--- src/rtl/ahb_master_if.sv ---
// ahb_master_if: turns one master request into a single AHB transfer
// (SINGLE burst, WORD size, non-pipelined). The sequence is bus request,
// then address phase, then data phase. Every output comes from a flop.
// The bus-side values are precomputed from the next state and the next
// capture contents.
module ahb_master_if #(
  parameter int ADDR_WIDTH = 32,
  parameter int DATA_WIDTH = 32
) (
  input  logic                  hclk,
  input  logic                  hresetn,
  // master side
  input  logic [ADDR_WIDTH-1:0] addr,
  input  logic [1:0]            slv_sel_in,
  input  logic [DATA_WIDTH-1:0] din,
  input  logic                  wr,
  input  logic                  enable,
  input  logic                  hbusreq_in,
  output logic [DATA_WIDTH-1:0] dout,
  output logic                  done,
  output logic                  err,
  output logic                  busy,
  // arbiter
  output logic                  hbusreq,
  input  logic                  hgrant,
  // AHB bus
  output logic [ADDR_WIDTH-1:0] haddr,
  output logic [1:0]            htrans,
  output logic                  hwrite,
  output logic [2:0]            hsize,
  output logic [2:0]            hburst,
  output logic [DATA_WIDTH-1:0] hwdata,
  output logic [1:0]            slv_sel,
  input  logic [DATA_WIDTH-1:0] hrdata,
  input  logic                  hready,
  input  logic [1:0]            hresp
);

  localparam logic [1:0] TR_IDLE   = 2'b00;
  localparam logic [1:0] TR_NONSEQ = 2'b10;
  localparam logic [1:0] RESP_OKAY = 2'b00;

  typedef enum logic [1:0] {S_IDLE, S_REQ, S_ADDR, S_DATA} state_t;

  // request latched in IDLE; master inputs are ignored until the next IDLE
  typedef struct packed {
    logic [ADDR_WIDTH-1:0] addr;
    logic [DATA_WIDTH-1:0] data;
    logic                  wr;
    logic [1:0]            slv;
  } req_t;

  state_t                state, state_nx;
  req_t                  cap, cap_nx;
  logic [DATA_WIDTH-1:0] dout_nx, hwdata_nx;
  logic [ADDR_WIDTH-1:0] haddr_nx;
  logic [1:0]            htrans_nx, slv_sel_nx;
  logic                  done_nx, err_nx, busy_nx, hbusreq_nx, hwrite_nx;

  // transfer size and burst type never change
  assign hsize  = 3'b010;
  assign hburst = 3'b000;

  // next state, capture, and the registered output values for that state
  always_comb begin
    state_nx   = state;
    cap_nx     = cap;
    dout_nx    = dout;
    err_nx     = err;
    done_nx    = 1'b0;
    haddr_nx   = haddr;
    hwrite_nx  = hwrite;
    slv_sel_nx = slv_sel;
    case (state)
      S_IDLE: if (enable && hbusreq_in) begin
        cap_nx.addr = addr;
        cap_nx.data = din;
        cap_nx.wr   = wr;
        cap_nx.slv  = slv_sel_in;
        state_nx    = S_REQ;
      end
      S_REQ:  if (hgrant && hready) state_nx = S_ADDR;
      // grant loss from here on is ignored; the transfer always finishes
      S_ADDR: if (hready) state_nx = S_DATA;
      S_DATA: if (hready) begin
        state_nx = S_IDLE;
        done_nx  = 1'b1;
        // any non-OKAY response ends the transfer as an error, with no re-issue
        err_nx   = (hresp != RESP_OKAY);
        if (!cap.wr) dout_nx = hrdata;
      end
      default: state_nx = S_IDLE;
    endcase
    busy_nx    = (state_nx != S_IDLE);
    hbusreq_nx = (state_nx == S_REQ);
    htrans_nx  = (state_nx == S_ADDR) ? TR_NONSEQ : TR_IDLE;
    // address/control load on entry to ADDR and hold through DATA and beyond
    if (state_nx == S_ADDR) begin
      haddr_nx   = cap_nx.addr;
      hwrite_nx  = cap_nx.wr;
      slv_sel_nx = cap_nx.slv;
    end
    hwdata_nx = (state_nx == S_DATA && cap_nx.wr) ? cap_nx.data : '0;
  end

  // state and capture registers
  always_ff @(posedge hclk or negedge hresetn) begin
    if (!hresetn) begin
      state <= S_IDLE;
      cap   <= '0;
    end else begin
      state <= state_nx;
      cap   <= cap_nx;
    end
  end

  // registered outputs
  always_ff @(posedge hclk or negedge hresetn) begin
    if (!hresetn) begin
      dout    <= '0;
      done    <= 1'b0;
      err     <= 1'b0;
      busy    <= 1'b0;
      hbusreq <= 1'b0;
      haddr   <= '0;
      htrans  <= TR_IDLE;
      hwrite  <= 1'b0;
      hwdata  <= '0;
      slv_sel <= 2'b00;
    end else begin
      dout    <= dout_nx;
      done    <= done_nx;
      err     <= err_nx;
      busy    <= busy_nx;
      hbusreq <= hbusreq_nx;
      haddr   <= haddr_nx;
      htrans  <= htrans_nx;
      hwrite  <= hwrite_nx;
      hwdata  <= hwdata_nx;
      slv_sel <= slv_sel_nx;
    end
  end

endmodule

--- config.mk ---
export PLATFORM = asap7
export DESIGN_NAME = ahb_master_if
export DESIGN_NICKNAME = d
export VERILOG_FILES = /design/src/rtl/ahb_master_if.sv
export SDC_FILE = /design/constraint.sdc
export NUM_CORES = 1
export LEC_CHECK = 0
export ABC_AREA = 1
export BUFFER_PORTS_ARGS = -buffer_cell BUFx2_ASAP7_75t_R
export CAP_MARGIN = 20
export CORE_MARGIN = 1.5
export CORE_UTILIZATION = 55
export CORNER = BC
export CTS_CLUSTER_SIZE = 25
export DETAILED_ROUTE_END_ITERATION = 10
export GPL_ROUTABILITY_DRIVEN = 0
export GPL_TIMING_DRIVEN = 0
export PLACE_DENSITY = 0.82
export RECOVER_POWER = 100
export SYNTH_ARGS = -nofsm -noshare
export SYNTH_HDL_FRONTEND = slang
export SYNTH_SLANG_ARGS = --single-unit
export TNS_END_PERCENT = 30
--- constraint.sdc ---
# times in ps, capacitances in fF
create_clock -name hclk -period 520 [get_ports hclk]
set_clock_uncertainty 5 [all_clocks]
set_input_delay 130 -clock hclk [delete_from_list [all_inputs] [get_ports hclk]]
set_output_delay 130 -clock hclk [all_outputs]
set_load 10 [all_outputs]
==> results of run 1 <==
cells by family after synthesis:
kind of cell	count (synthesis)
simple gates	158
buf+inv	300
flops	173
compound gates	205
other cells	2
worst max-delay path: cells and delay by family:
kind,cells,cell delay [ps]
AND/OR/NAND/NOR,3,57
AO/OA/AOI/OAI,2,32
buffers and inverters,5,127
cell usage after synthesis (2+ instances only):
cell	number
BUFx2	36
AND3x1	32
INVx1	241
NOR2x2	2
AND2x2	2
AO21x1	65
NAND3x1	36
DFFASRHQNx1	173
OAI21x1	106
BUFx12f	3
NAND2x1	42
NOR2x1	38
INVx3	2
BUFx4f	4
OA21x2	33
NAND2x2	4
BUFx3	12
area by class of cell:
type,instances,share of cell area [%]
clock inverter,14,1.81
timing repair buffer,212,10.2
inverter,244,7.07
buffer,56,2.88
tie,180,5.19
clock buffer,18,2.34
multi-input combinational,363,25.2
tap,108,2.08
sequential,173,43.2
worst min path at each step:
stage / from / endpoint / slack, ps / cells after the start
6_report: cap[55]$_DFF_PN0_ / cap[55]$_DFF_PN0_ / 40 / 3
4_1_cts: cap[39]$_DFF_PN0_ / cap[39]$_DFF_PN0_ / 40 / 3
5_1_grt: cap[43]$_DFF_PN0_ / cap[43]$_DFF_PN0_ / 41 / 3
2_1_floorplan: cap[66]$_DFF_PN0_ / cap[66]$_DFF_PN0_ / 38 / 3
3_3_place_gp: cap[49]$_DFF_PN0_ / cap[49]$_DFF_PN0_ / 39 / 3
3_5_place_dp: cap[57]$_DFF_PN0_ / cap[57]$_DFF_PN0_ / 40 / 3
per-layer routing:
layer  GRT usage [%]  up-vias  share of wire [%]
M7                 0        -                  0
M6                 0        0                  0
M5              3.64        0                5.5
M4              3.94      144                 12
M3              17.6      560                 47
M2              21.6     4436                 36
M1                 -     3136                  -
power by group through the flow:
stage	registers [uW]	clock network, uW	logic, uW
2_1_floorplan	806	0	1260
3_3_place_gp	813	0	1480
3_5_place_dp	813	0	1490
4_1_cts	802	431	1500
5_1_grt	810	446	1510
6_report	802	425	1460
state kept, by name, indices dropped and copies added, names as in the netlist:
name and count:
busy 1, cap 67, done 1, dout 32, err 1, haddr 32, hbusreq 1, htrans 1
hwdata 32, hwrite 1, slv_sel 2, state 2
through the flow:
step | cells | power, uW | area, um^2
4_1_cts | 1368 | 2730 | 153
3_3_place_gp | 1334 | 2290 | 146
5_1_grt | 1368 | 2770 | 152
2_1_floorplan | 1016 | 2060 | 128
6_report | 1368 | 2690 | 152
3_5_place_dp | 1336 | 2310 | 147
==> reports/summary.txt, run 1 <==
outcome: complete, no violations
Skew-Pair Late Insertion Delay: 63 ps
wire per inst: 1.79 um
synth warn: 1
largest fanout on the critical path: 10
cells after synthesis: 838
pin slew with the least headroom to its limit: 284 ps
Combinational Power Share: 54.3%
max_slew headroom: 11.2%
first-pass GRT wire length: 3890 um
drt pass-1 iters: 3
FF-to-FF path depth: 11
number of H-tree branching levels: 4
drt drc: 0
pwr/cell area: 17700 mW/mm^2
Clock Pin Slew Worst Setup and Hold Paths: 14 ps
boundary pin count: 218
pin count of the biggest net entering global routing: 79
slowest stage cell, crit path: BUFx2
Die ar.: 316 um^2
internal portion of total power: 1390 uW
dominant combinational cell family by area after synthesis: compound AO/OA/AOI/OAI gates
unrepaired setup endpoints after global routing: no
net switching component of the power: 1290 uW
hold violation count in the final report: 0
Crit Reg-Reg Startpoint: state[1]$_DFF_PN0_
P_leak: 0.0632 uW
cell repeated most along the worst path: BUFx2
Setup TNS: 0 ps
fraction of the mapped netlist area in adder cells: 0%
total area of sequential cells: 65.6 um^2
via count of the first global-routing pass: 7623
fin nets: 1354
antenna violation net count after detailed routing: 0
worst slack after detailed placement: 212 ps
critical setup path kind: in -> reg
commonest non-fill, non-tap cell in the layout: BUFx2
half-perimeter wire length after detailed placement: 1860 um
critical path capture point: haddr[5]$_DFFE_PN0P_
setup-violating endpoint count in the final report: 0
count of port buffers added during placement: 210
number of inserted filler cells in the final layout: 1104
crit path from: hready
element type at the critical path end: flop
main flop type after synthesis: DFFASRHQNx1
worst hold slack after final layout: 39.5 ps
fraction of final layout cells sized beyond drive strength 1: 27.1%
proportion of netlist area held by the largest area contributor: 54.7%
post-synthesis xor/xnor area fraction: 0%
M3 Routed Length: 1140 um
post-synthesis share of cell area spent on and, or, nand and nor gates: 14.1%
Setup Fix Bufs, Post-CTS: 0
number of buffers inserted by hold repair at cts: 0
setup slack on the worst flop-to-flop path: 235 ps
critical path arrival: 356 ps
Synth area leaders: DFFASRHQNx1, OAI21x1, INVx1
Clock Sink Count: 173
fraction of the yosys area taken by sequential cells: 54.7%
data required time of the worst path: 567 ps
period utilization: 59.4%
CTS Buffer Depth: 2
commonest cells after routing, fill and taps aside: BUFx2, INVx1, TIEHIx1, DFFASRHQNx1, OAI21x1
number of different library cells in the post-synthesis netlist: 24
area added between synthesis and finish: 26.5%
part of the power in the clock network: 15.8%
post-layout utilization of the core: 70.6%
final setup margin: 211 ps
destination of the worst register-to-register timing path: haddr[5]$_DFFE_PN0P_
multi-input combinational cell area: 38.2 um^2
final max-slew violation count: 0
number of clock buffers inserted by TritonCTS: 17
cells along the critical path: BUFx2, NAND2x1, NOR2x1, AOI21x1, BUFx2, INVx1, BUFx2, BUFx2, OAI21x1, NAND2x1
violation count after the first detailed-routing iteration: 109
synthesized area per cell: 0.143 um^2
clock period minus worst slack: 309 ps
cell row count: 54
Max-Cap Viols: 0
synthesized-area fraction occupied by ao, oa, aoi and oai cells: 18.0%
Die Y-Extent: 17.8 um
register bit count reported by yosys: 173
global route total overflow: 0
Total Routed Length: 2460 um
die extent in x: 17.8 um
Worst IR Drop VDD: 4.97 mV
detailed-route vias per instance: 6.05
Clk Tree Root Cell: BUFx4
floorplan core area: 215 um^2
synthesized area: 120 um^2
Reg power frac: 29.9%
TritonCTS clock tree: done
library cell with the largest summed area after synthesis: DFFASRHQNx1
Resize count post-CTS: 0
count of inserted antenna diode cells: 0
sw frac: 48.1%
startpoint type of the worst setup path: input port
initial standard-cell utilization of the core: 55.8%
worst hold path class: reg -> reg
peak clock frequency supported by timing: 3240 MHz
longest individual stage delay on the worst path: 38 ps
share of synthesized flip-flops with an asynchronous set or reset: 100%
overall via count from detail_route: 8276
M2 layer wirelength in the final routing: 875 um
global-route usage over all layers: 9.41%
M4 wirelength from detailed routing: 300 um
Power figures use the tool's default switching activity.
==> run 2: changes to the inputs <==
--- a/config.mk
+++ b/config.mk
@@ -5,17 +5,17 @@
 export SDC_FILE = /design/constraint.sdc
 export NUM_CORES = 1
 export LEC_CHECK = 0
-export ABC_AREA = 1
+export ABC_AREA = 0
 export BUFFER_PORTS_ARGS = -buffer_cell BUFx2_ASAP7_75t_R
 export CAP_MARGIN = 20
 export CORE_MARGIN = 1.5
-export CORE_UTILIZATION = 55
+export CORE_UTILIZATION = 49
 export CORNER = BC
 export CTS_CLUSTER_SIZE = 25
 export DETAILED_ROUTE_END_ITERATION = 10
 export GPL_ROUTABILITY_DRIVEN = 0
 export GPL_TIMING_DRIVEN = 0
-export PLACE_DENSITY = 0.82
+export PLACE_DENSITY = 0.78
 export RECOVER_POWER = 100
 export SYNTH_ARGS = -nofsm -noshare
 export SYNTH_HDL_FRONTEND = slang
==> constraint.sdc (replaced) <==
# times in ps, capacitances in fF
create_clock -name hclk -period 260 [get_ports hclk]
set_clock_uncertainty 5 [all_clocks]
set_input_delay 65 -clock hclk [delete_from_list [all_inputs] [get_ports hclk]]
set_output_delay 65 -clock hclk [all_outputs]
set_load 10 [all_outputs]
==> reports/summary.txt, run 2 <==
outcome: complete, no violations
number of buffers inserted by hold repair at cts: 0 (unchanged)
Setup TNS: 0 ps (unchanged)
detailed-route vias per instance: 6.01 (-0.61%)
Most flops, register: cap
element type at the critical path end: flop
Skew-Pair Late Insertion Delay: 63 ps (about the same)
global-route usage over all layers: 8.88% (-0.53 points)
data required time of the worst path: 303 ps (-264 ps)
period utilization: 89.0%
boundary pin count: 218 (unchanged)
setup-violating endpoint count in the final report: 0 (unchanged)
Synth area leaders: DFFASRHQNx1, INVx1, OA21x2
P_leak: 0.0657 uW (+4.0%)
overall via count from detail_route: 7510 (-9.3%)
library cell with the largest summed area after synthesis: DFFASRHQNx1
slowest stage cell, crit path: DFFASRHQNx1
Hold Path Cell Cnt: 2 (-1)
critical path arrival: 274 ps (-82 ps)
commonest cells in the netlist: INVx1, DFFASRHQNx1, NAND2x1
Total Routed Length: 2330 um (-5.1%)
DP Cell Count: 1218 (-8.8%)
synthesized area per cell: 0.152 um^2 (+5.9%)
M4 wirelength from detailed routing: 307 um (+2.3%)
violation count after the first detailed-routing iteration: 155 (+42%)
first-pass GRT wire length: 3650 um (-6.2%)
M3 Routed Length: 1050 um (-8.0%)
longest individual stage delay on the worst path: 63 ps (+24 ps)
max FFs per register: 67 (unchanged)
pin slew with the least headroom to its limit: 274 ps (-10.5 ps)
M2 layer wirelength in the final routing: 821 um (-6.2%)
cells after synthesis: 720 (-14%)
CTS Buffer Depth: 2 (unchanged)
number of different library cells in the post-synthesis netlist: 28 (+17%)
combined buffer and inverter count along the critical path: 2 (-3)
cells along the critical path: AND2x2, NAND3x1, BUFx2, BUFx2, OA21x2
final setup margin: 28.6 ps (-182 ps)
half-perimeter wire length after detailed placement: 1780 um (-4.3%)
via count of the first global-routing pass: 7059 (-7.4%)
Clock Pin Slew Worst Setup and Hold Paths: 16 ps (+2 ps)
Crit. path cell count: 5 (-5)
Setup Fix Bufs, Post-CTS: 0 (unchanged)
count of inserted antenna diode cells: 0 (unchanged)
Resize count post-CTS: 0 (unchanged)
startpoint type of the worst setup path: flop
number of clock buffers inserted by TritonCTS: 17 (unchanged)
cell repeated most along the worst path: BUFx2
critical setup path kind: reg -> reg
fraction of the yosys area taken by sequential cells: 60.1% (+5.4 points)
final instance count without filler cells: 1249 (-8.7%)
fin nets: 1236 (-8.7%)
drt drc: 0 (unchanged)
Clock Sink Count: 173 (unchanged)
Worst IR Drop VDD: 12.0 mV (+140%)
pwr/cell area: 38400 mW/mm^2 (+120%)
TritonCTS clock tree: done
worst slack after detailed placement: 37.9 ps (-174 ps)
peak clock frequency supported by timing: 4320 MHz
FF-to-FF path depth: 5 (-6)
post-layout utilization of the core: 64.4% (-6.2 points)
max_slew headroom: 14.5% (+3.3 points)
number of H-tree branching levels: 4 (unchanged)
hold violation count in the final report: 0 (unchanged)
Max-Cap Viols: 0 (unchanged)
global route total overflow: 0 (unchanged)
cell row count: 54 (unchanged)
Clk Tree Root Cell: BUFx4
Top delay family on crit path: buffers and inverters
Die Y-Extent: 17.9 um (+0.90%)
final max-slew violation count: 0 (unchanged)
uppermost metal layer occupied by signal nets: M5
area added between synthesis and finish: 28.2%
share of synthesized flip-flops with an asynchronous set or reset: 100% (unchanged)
drt pass-1 iters: 3 (unchanged)
proportion of netlist area held by the largest area contributor: 60.1% (+5.4 points)
pin count of the biggest net entering global routing: 73 (-7.6%)
floorplan core area: 217 um^2 (+1.1%)
most repeated cell in the gate-level netlist after synthesis: INVx1
commonest cells after routing, fill and taps aside: BUFx2, INVx1, TIEHIx1, DFFASRHQNx1, NAND2x1
largest fanout on the critical path: 10 (unchanged)
synthesized area: 109 um^2 (-9.0%)
initial standard-cell utilization of the core: 50.2% (-5.6 points)
count of port buffers added during placement: 210 (unchanged)
die extent in x: 17.9 um (+0.90%)
Die ar.: 321 um^2 (+1.8%)
unrepaired setup endpoints after global routing: no
fraction of final layout cells sized beyond drive strength 1: 37.2% (+10 points)
synth warn: 1 (unchanged)
antenna violation net count after detailed routing: 0 (unchanged)
worst hold path class: in -> reg
main flop type after synthesis: DFFASRHQNx1
wire per inst: 1.87 um (+4.0%)
clock period minus worst slack: 231 ps
commonest non-fill, non-tap cell in the layout: BUFx2
register bit count reported by yosys: 173 (unchanged)
==> run 2: changes by cell type in the layout (fill, tap and decap cells not counted), moves of 4 or more <==
cell | before | now
OA211x2 | 0 | 31
NAND2x1 | 44 | 64
AND3x1 | 32 | 2
AND2x2 | 2 | 39
NAND3x1 | 36 | 1
BUFx2 | 256 | 252
INVx1 | 242 | 179
OR3x1 | 0 | 35
BUFx3 | 8 | 4
OA21x2 | 33 | 63
NOR2x1 | 39 | 2
AO21x1 | 65 | 38
OAI21x1 | 106 | 36
==> run 2: cell families (layout without fill, tap and decap cells) <==
logic type      after synthesis  after routing  share of synthesized area, %
buf+inv                     225            468                          11.1
flops                       173            173                          60.1
compound gates              170            170                          16.3
simple gates                150            150                          12.4
other cells                   2            180                        0.0802
==> run 2: final timing paths <==
path / end / slack (ps) / startpoint
min reg2reg: haddr[20]$_DFFE_PN0P_ / 40 / cap[55]$_DFF_PN0_
max reg2reg: cap[17]$_DFF_PN0_ / 29 / state[0]$_DFF_PN0_
max in group asynchronous: cap[63]$_DFF_PN0_ / 33 / hresetn
min: cap[8]$_DFF_PN0_ / 10 / din[5]
min in group asynchronous: cap[42]$_DFF_PN0_ / 10 / hresetn
max: cap[17]$_DFF_PN0_ / 29 / state[0]$_DFF_PN0_
==> run 2: report_power, final <==
| part | switching [uW] | total, uW | internal [uW] |
|---|---|---|---|
| registers | 232 | 1900 | 1670 |
| logic | 1700 | 2620 | 922 |
| clock network | 392 | 845 | 453 |
| total | 2320 | 5370 | 3050 |
==> run 2: worst reg2reg max path: stages (launching register included) <==
cell         delay (ps)
DFFASRHQNx1          63
AND2x2               30
NAND3x1              32
BUFx2                37
BUFx2                30
OA21x2               21
==> run 2: layer usage <==
layer  vias up  track usage (%)
M1        2832                -
M2        4039             19.4
M3         507             16.3
M4         132             4.76
M5           0             3.71
M6           0                0
M7           -                0
==> run 2: area by class of cell <==
class	instances	area (um^2)
inverters	180	7.92
multi-input cells	320	31.1
tie cells	180	7.87
repair buffers	212	15.7
flip-flops and latches	173	65.6
fillers	1235	77.4
clock buffers	21	4.02
plain buffers	45	3.38
clock inverters	10	1.14
well taps	108	3.15
==> run 2: through the flow <==
step | hold WS (ps) | area (um^2) | power, uW
2_1_floorplan | 39.5 | 117 | 4080
3_3_place_gp | 40.6 | 135 | 4580
3_5_place_dp | 40.6 | 136 | 4600
4_1_cts | 5.65 | 141 | 5440
5_1_grt | 6.45 | 140 | 5530
6_report | 10.0 | 140 | 5370
==> run 3: changes to the inputs <==
--- a/config.mk
+++ b/config.mk
@@ -9,13 +9,12 @@
 export BUFFER_PORTS_ARGS = -buffer_cell BUFx2_ASAP7_75t_R
 export CAP_MARGIN = 20
 export CORE_MARGIN = 1.5
-export CORE_UTILIZATION = 49
+export CORE_UTILIZATION = 54
 export CORNER = BC
 export CTS_CLUSTER_SIZE = 25
 export DETAILED_ROUTE_END_ITERATION = 10
 export GPL_ROUTABILITY_DRIVEN = 0
-export GPL_TIMING_DRIVEN = 0
-export PLACE_DENSITY = 0.78
+export PLACE_DENSITY = 0.82
 export RECOVER_POWER = 100
 export SYNTH_ARGS = -nofsm -noshare
 export SYNTH_HDL_FRONTEND = slang
==> constraint.sdc (replaced) <==
# times in ps, capacitances in fF
create_clock -name hclk -period 230 [get_ports hclk]
set_clock_uncertainty 5 [all_clocks]
set_input_delay 57.5 -clock hclk [delete_from_list [all_inputs] [get_ports hclk]]
set_output_delay 57.5 -clock hclk [all_outputs]
set_load 10 [all_outputs]
==> reports/summary.txt, run 3 (synthesis gave the netlist of run 2 again) <==
outcome: complete, no violations
number of inserted filler cells in the final layout: 1095 (-11%)
setup-violating endpoint count in the final report: 0 (unchanged)
pwr/cell area: 43900 mW/mm^2 (+14%)
count of inserted antenna diode cells: 0 (unchanged)
Most flops, register: cap
commonest cells after routing, fill and taps aside: BUFx2, INVx1, TIEHIx1, DFFASRHQNx1, NAND2x1
multi-input combinational cell area: 31.2 um^2 (about the same)
post-layout power: 6080 uW (+13%)
worst hold path class: in -> reg
post-layout utilization of the core: 69.4% (+5.0 points)
pin slew with the least headroom to its limit: 128 ps (-145 ps)
fin nets: 1216 (-1.6%)
commonest non-fill, non-tap cell in the layout: BUFx2
Clk Tree Root Cell: BUFx4
final max-slew violation count: 0 (unchanged)
clock period minus worst slack: 215 ps (-16.3 ps)
Die ar.: 296 um^2 (-7.7%)
P_leak: 0.0645 uW (-1.8%)
Die Y-Extent: 17.2 um (-3.9%)
peak clock frequency supported by timing: 4650 MHz (+7.6%)
area added between synthesis and finish: 26.8%
global-route usage over all layers: 9.17% (+0.30 points)
cells along the critical path: AND2x2, NAND3x1, BUFx6f, NAND2x1, OA211x2
number of H-tree branching levels: 4 (unchanged)
Setup TNS: 0 ps (unchanged)
drt pass-1 iters: 4 (+1)
total area of sequential cells: 65.6 um^2 (unchanged)
setup slack on the worst flop-to-flop path: 15 ps (-14 ps)
Clock Sink Count: 173 (unchanged)
TritonCTS clock tree: done
Max-Cap Viols: 0 (unchanged)
critical path arrival: 266 ps (-8 ps)
via count of the first global-routing pass: 7038 (-0.30%)
wire per inst: 1.85 um (-1.0%)
Skew-Pair Late Insertion Delay: 63 ps (about the same)
drt drc: 0 (unchanged)
first-pass GRT wire length: 3560 um (-2.3%)
floorplan core area: 199 um^2 (-8.2%)
global route total overflow: 0 (unchanged)
half-perimeter wire length after detailed placement: 1730 um (-2.7%)
Total Routed Length: 2260 um (-2.8%)
boundary pin count: 218 (unchanged)
Worst IR Drop VDD: 12.3 mV (+2.4%)
detailed-route vias per instance: 6.09 (+1.3%)
worst slack after detailed placement: 21.8 ps (-16.2 ps)
period utilization: 93.5% (+4.5 points)
violation count after the first detailed-routing iteration: 139 (-10%)
Crit. path cell count: 5 (unchanged)
cell row count: 52 (-3.7%)
CTS Buffer Depth: 2 (unchanged)
count of port buffers added during placement: 210 (unchanged)
longest individual stage delay on the worst path: 63 ps (about the same)
number of clock buffers inserted by TritonCTS: 17 (unchanged)
die extent in x: 17.2 um (-3.9%)
antenna violation net count after detailed routing: 0 (unchanged)
worst hold slack after final layout: 3.11 ps (-6.93 ps)
Top delay family on crit path: simple AND/OR/NAND/NOR gates
final setup margin: 14.9 ps (-13.7 ps)
hold violation count in the final report: 0 (unchanged)
largest fanout on the critical path: 37 (+27)
critical setup path kind: reg -> reg
max_slew headroom: 59.9% (+45 points)
fraction of final layout cells sized beyond drive strength 1: 36.3% (-0.97 points)
slowest stage cell, crit path: DFFASRHQNx1
unrepaired setup endpoints after global routing: no
Hold Path Cell Cnt: 2 (unchanged)
overall via count from detail_route: 7471 (-0.52%)
startpoint type of the worst setup path: flop
element type at the critical path end: flop
Resize count post-CTS: 0 (unchanged)
initial standard-cell utilization of the core: 54.7% (+4.5 points)
pin count of the biggest net entering global routing: 40 (-45%)
combined buffer and inverter count along the critical path: 1 (-1)
max FFs per register: 67 (unchanged)
data required time of the worst path: 281 ps (-22 ps)
Clock Pin Slew Worst Setup and Hold Paths: 15 ps (-2 ps)
FF-to-FF path depth: 5 (unchanged)
==> run 3: cell types whose count changed in the layout (fill, tap and decap cells not counted), sizes merged <==
cell     change
CKINVDC      -1
INV          -1
BUF         -17
==> run 3: path summary, 6_finish.rpt <==
path | start | to
min reg2reg | cap[44]$_DFF_PN0_ | haddr[9]$_DFFE_PN0P_
min in group asynchronous | hresetn | cap[42]$_DFF_PN0_
min | hrdata[30] | dout[30]$_DFFE_PN0P_
max reg2reg | state[0]$_DFF_PN0_ | hwdata[3]$_DFF_PN0_
max in group asynchronous | hresetn | hwdata[6]$_DFF_PN0_
max | state[0]$_DFF_PN0_ | hwdata[3]$_DFF_PN0_
==> run 3: layout make-up <==
class / instances / share of cell area, %
clock buffer: 24 / 3.21
clock inverter: 8 / 0.485
inverter: 180 / 5.72
multi-input combinational: 320 / 22.5
sequential: 173 / 47.4
tap: 104 / 2.19
tie: 180 / 5.69
timing repair buffer: 237 / 12.8
==> run 3: metal layers <==
layer / global-route usage, % / vias up / wire length, um / part of all wire [%]
M6: 0 / 0 / 0 / 0
M2: 20.1 / 4002 / 795 / 35
M7: 0 / - / 0 / 0
M4: 4.79 / 122 / 311 / 14
M5: 3.64 / 0 / 135 / 6.0
M1: - / 2793 / - / -
M3: 17.1 / 554 / 1020 / 45
==> run 3: power by group <==
part           leakage (uW)  internal (uW)  total, uW  switching, uW
Sequential           0.0204           1890       2160            269
Combinational        0.0395           1030       2950           1920
Clock               0.00462            547        969            422
Total                0.0645           3470       6080           2610
==> run 3: timing repair <==
action / in CTS / in global routing
hold buffers: 0 / 2
setup buffers: 0 / 0
hold endpoints to repair: 0 / 2
==> run 3: metrics by stage <==
step / cell area [um^2] / cells
after floorplan: 117 / 898
after global placement: 134 / 1192
after detailed placement: 134 / 1192
after CTS: 139 / 1224
after global routing: 138 / 1226
final: 138 / 1226
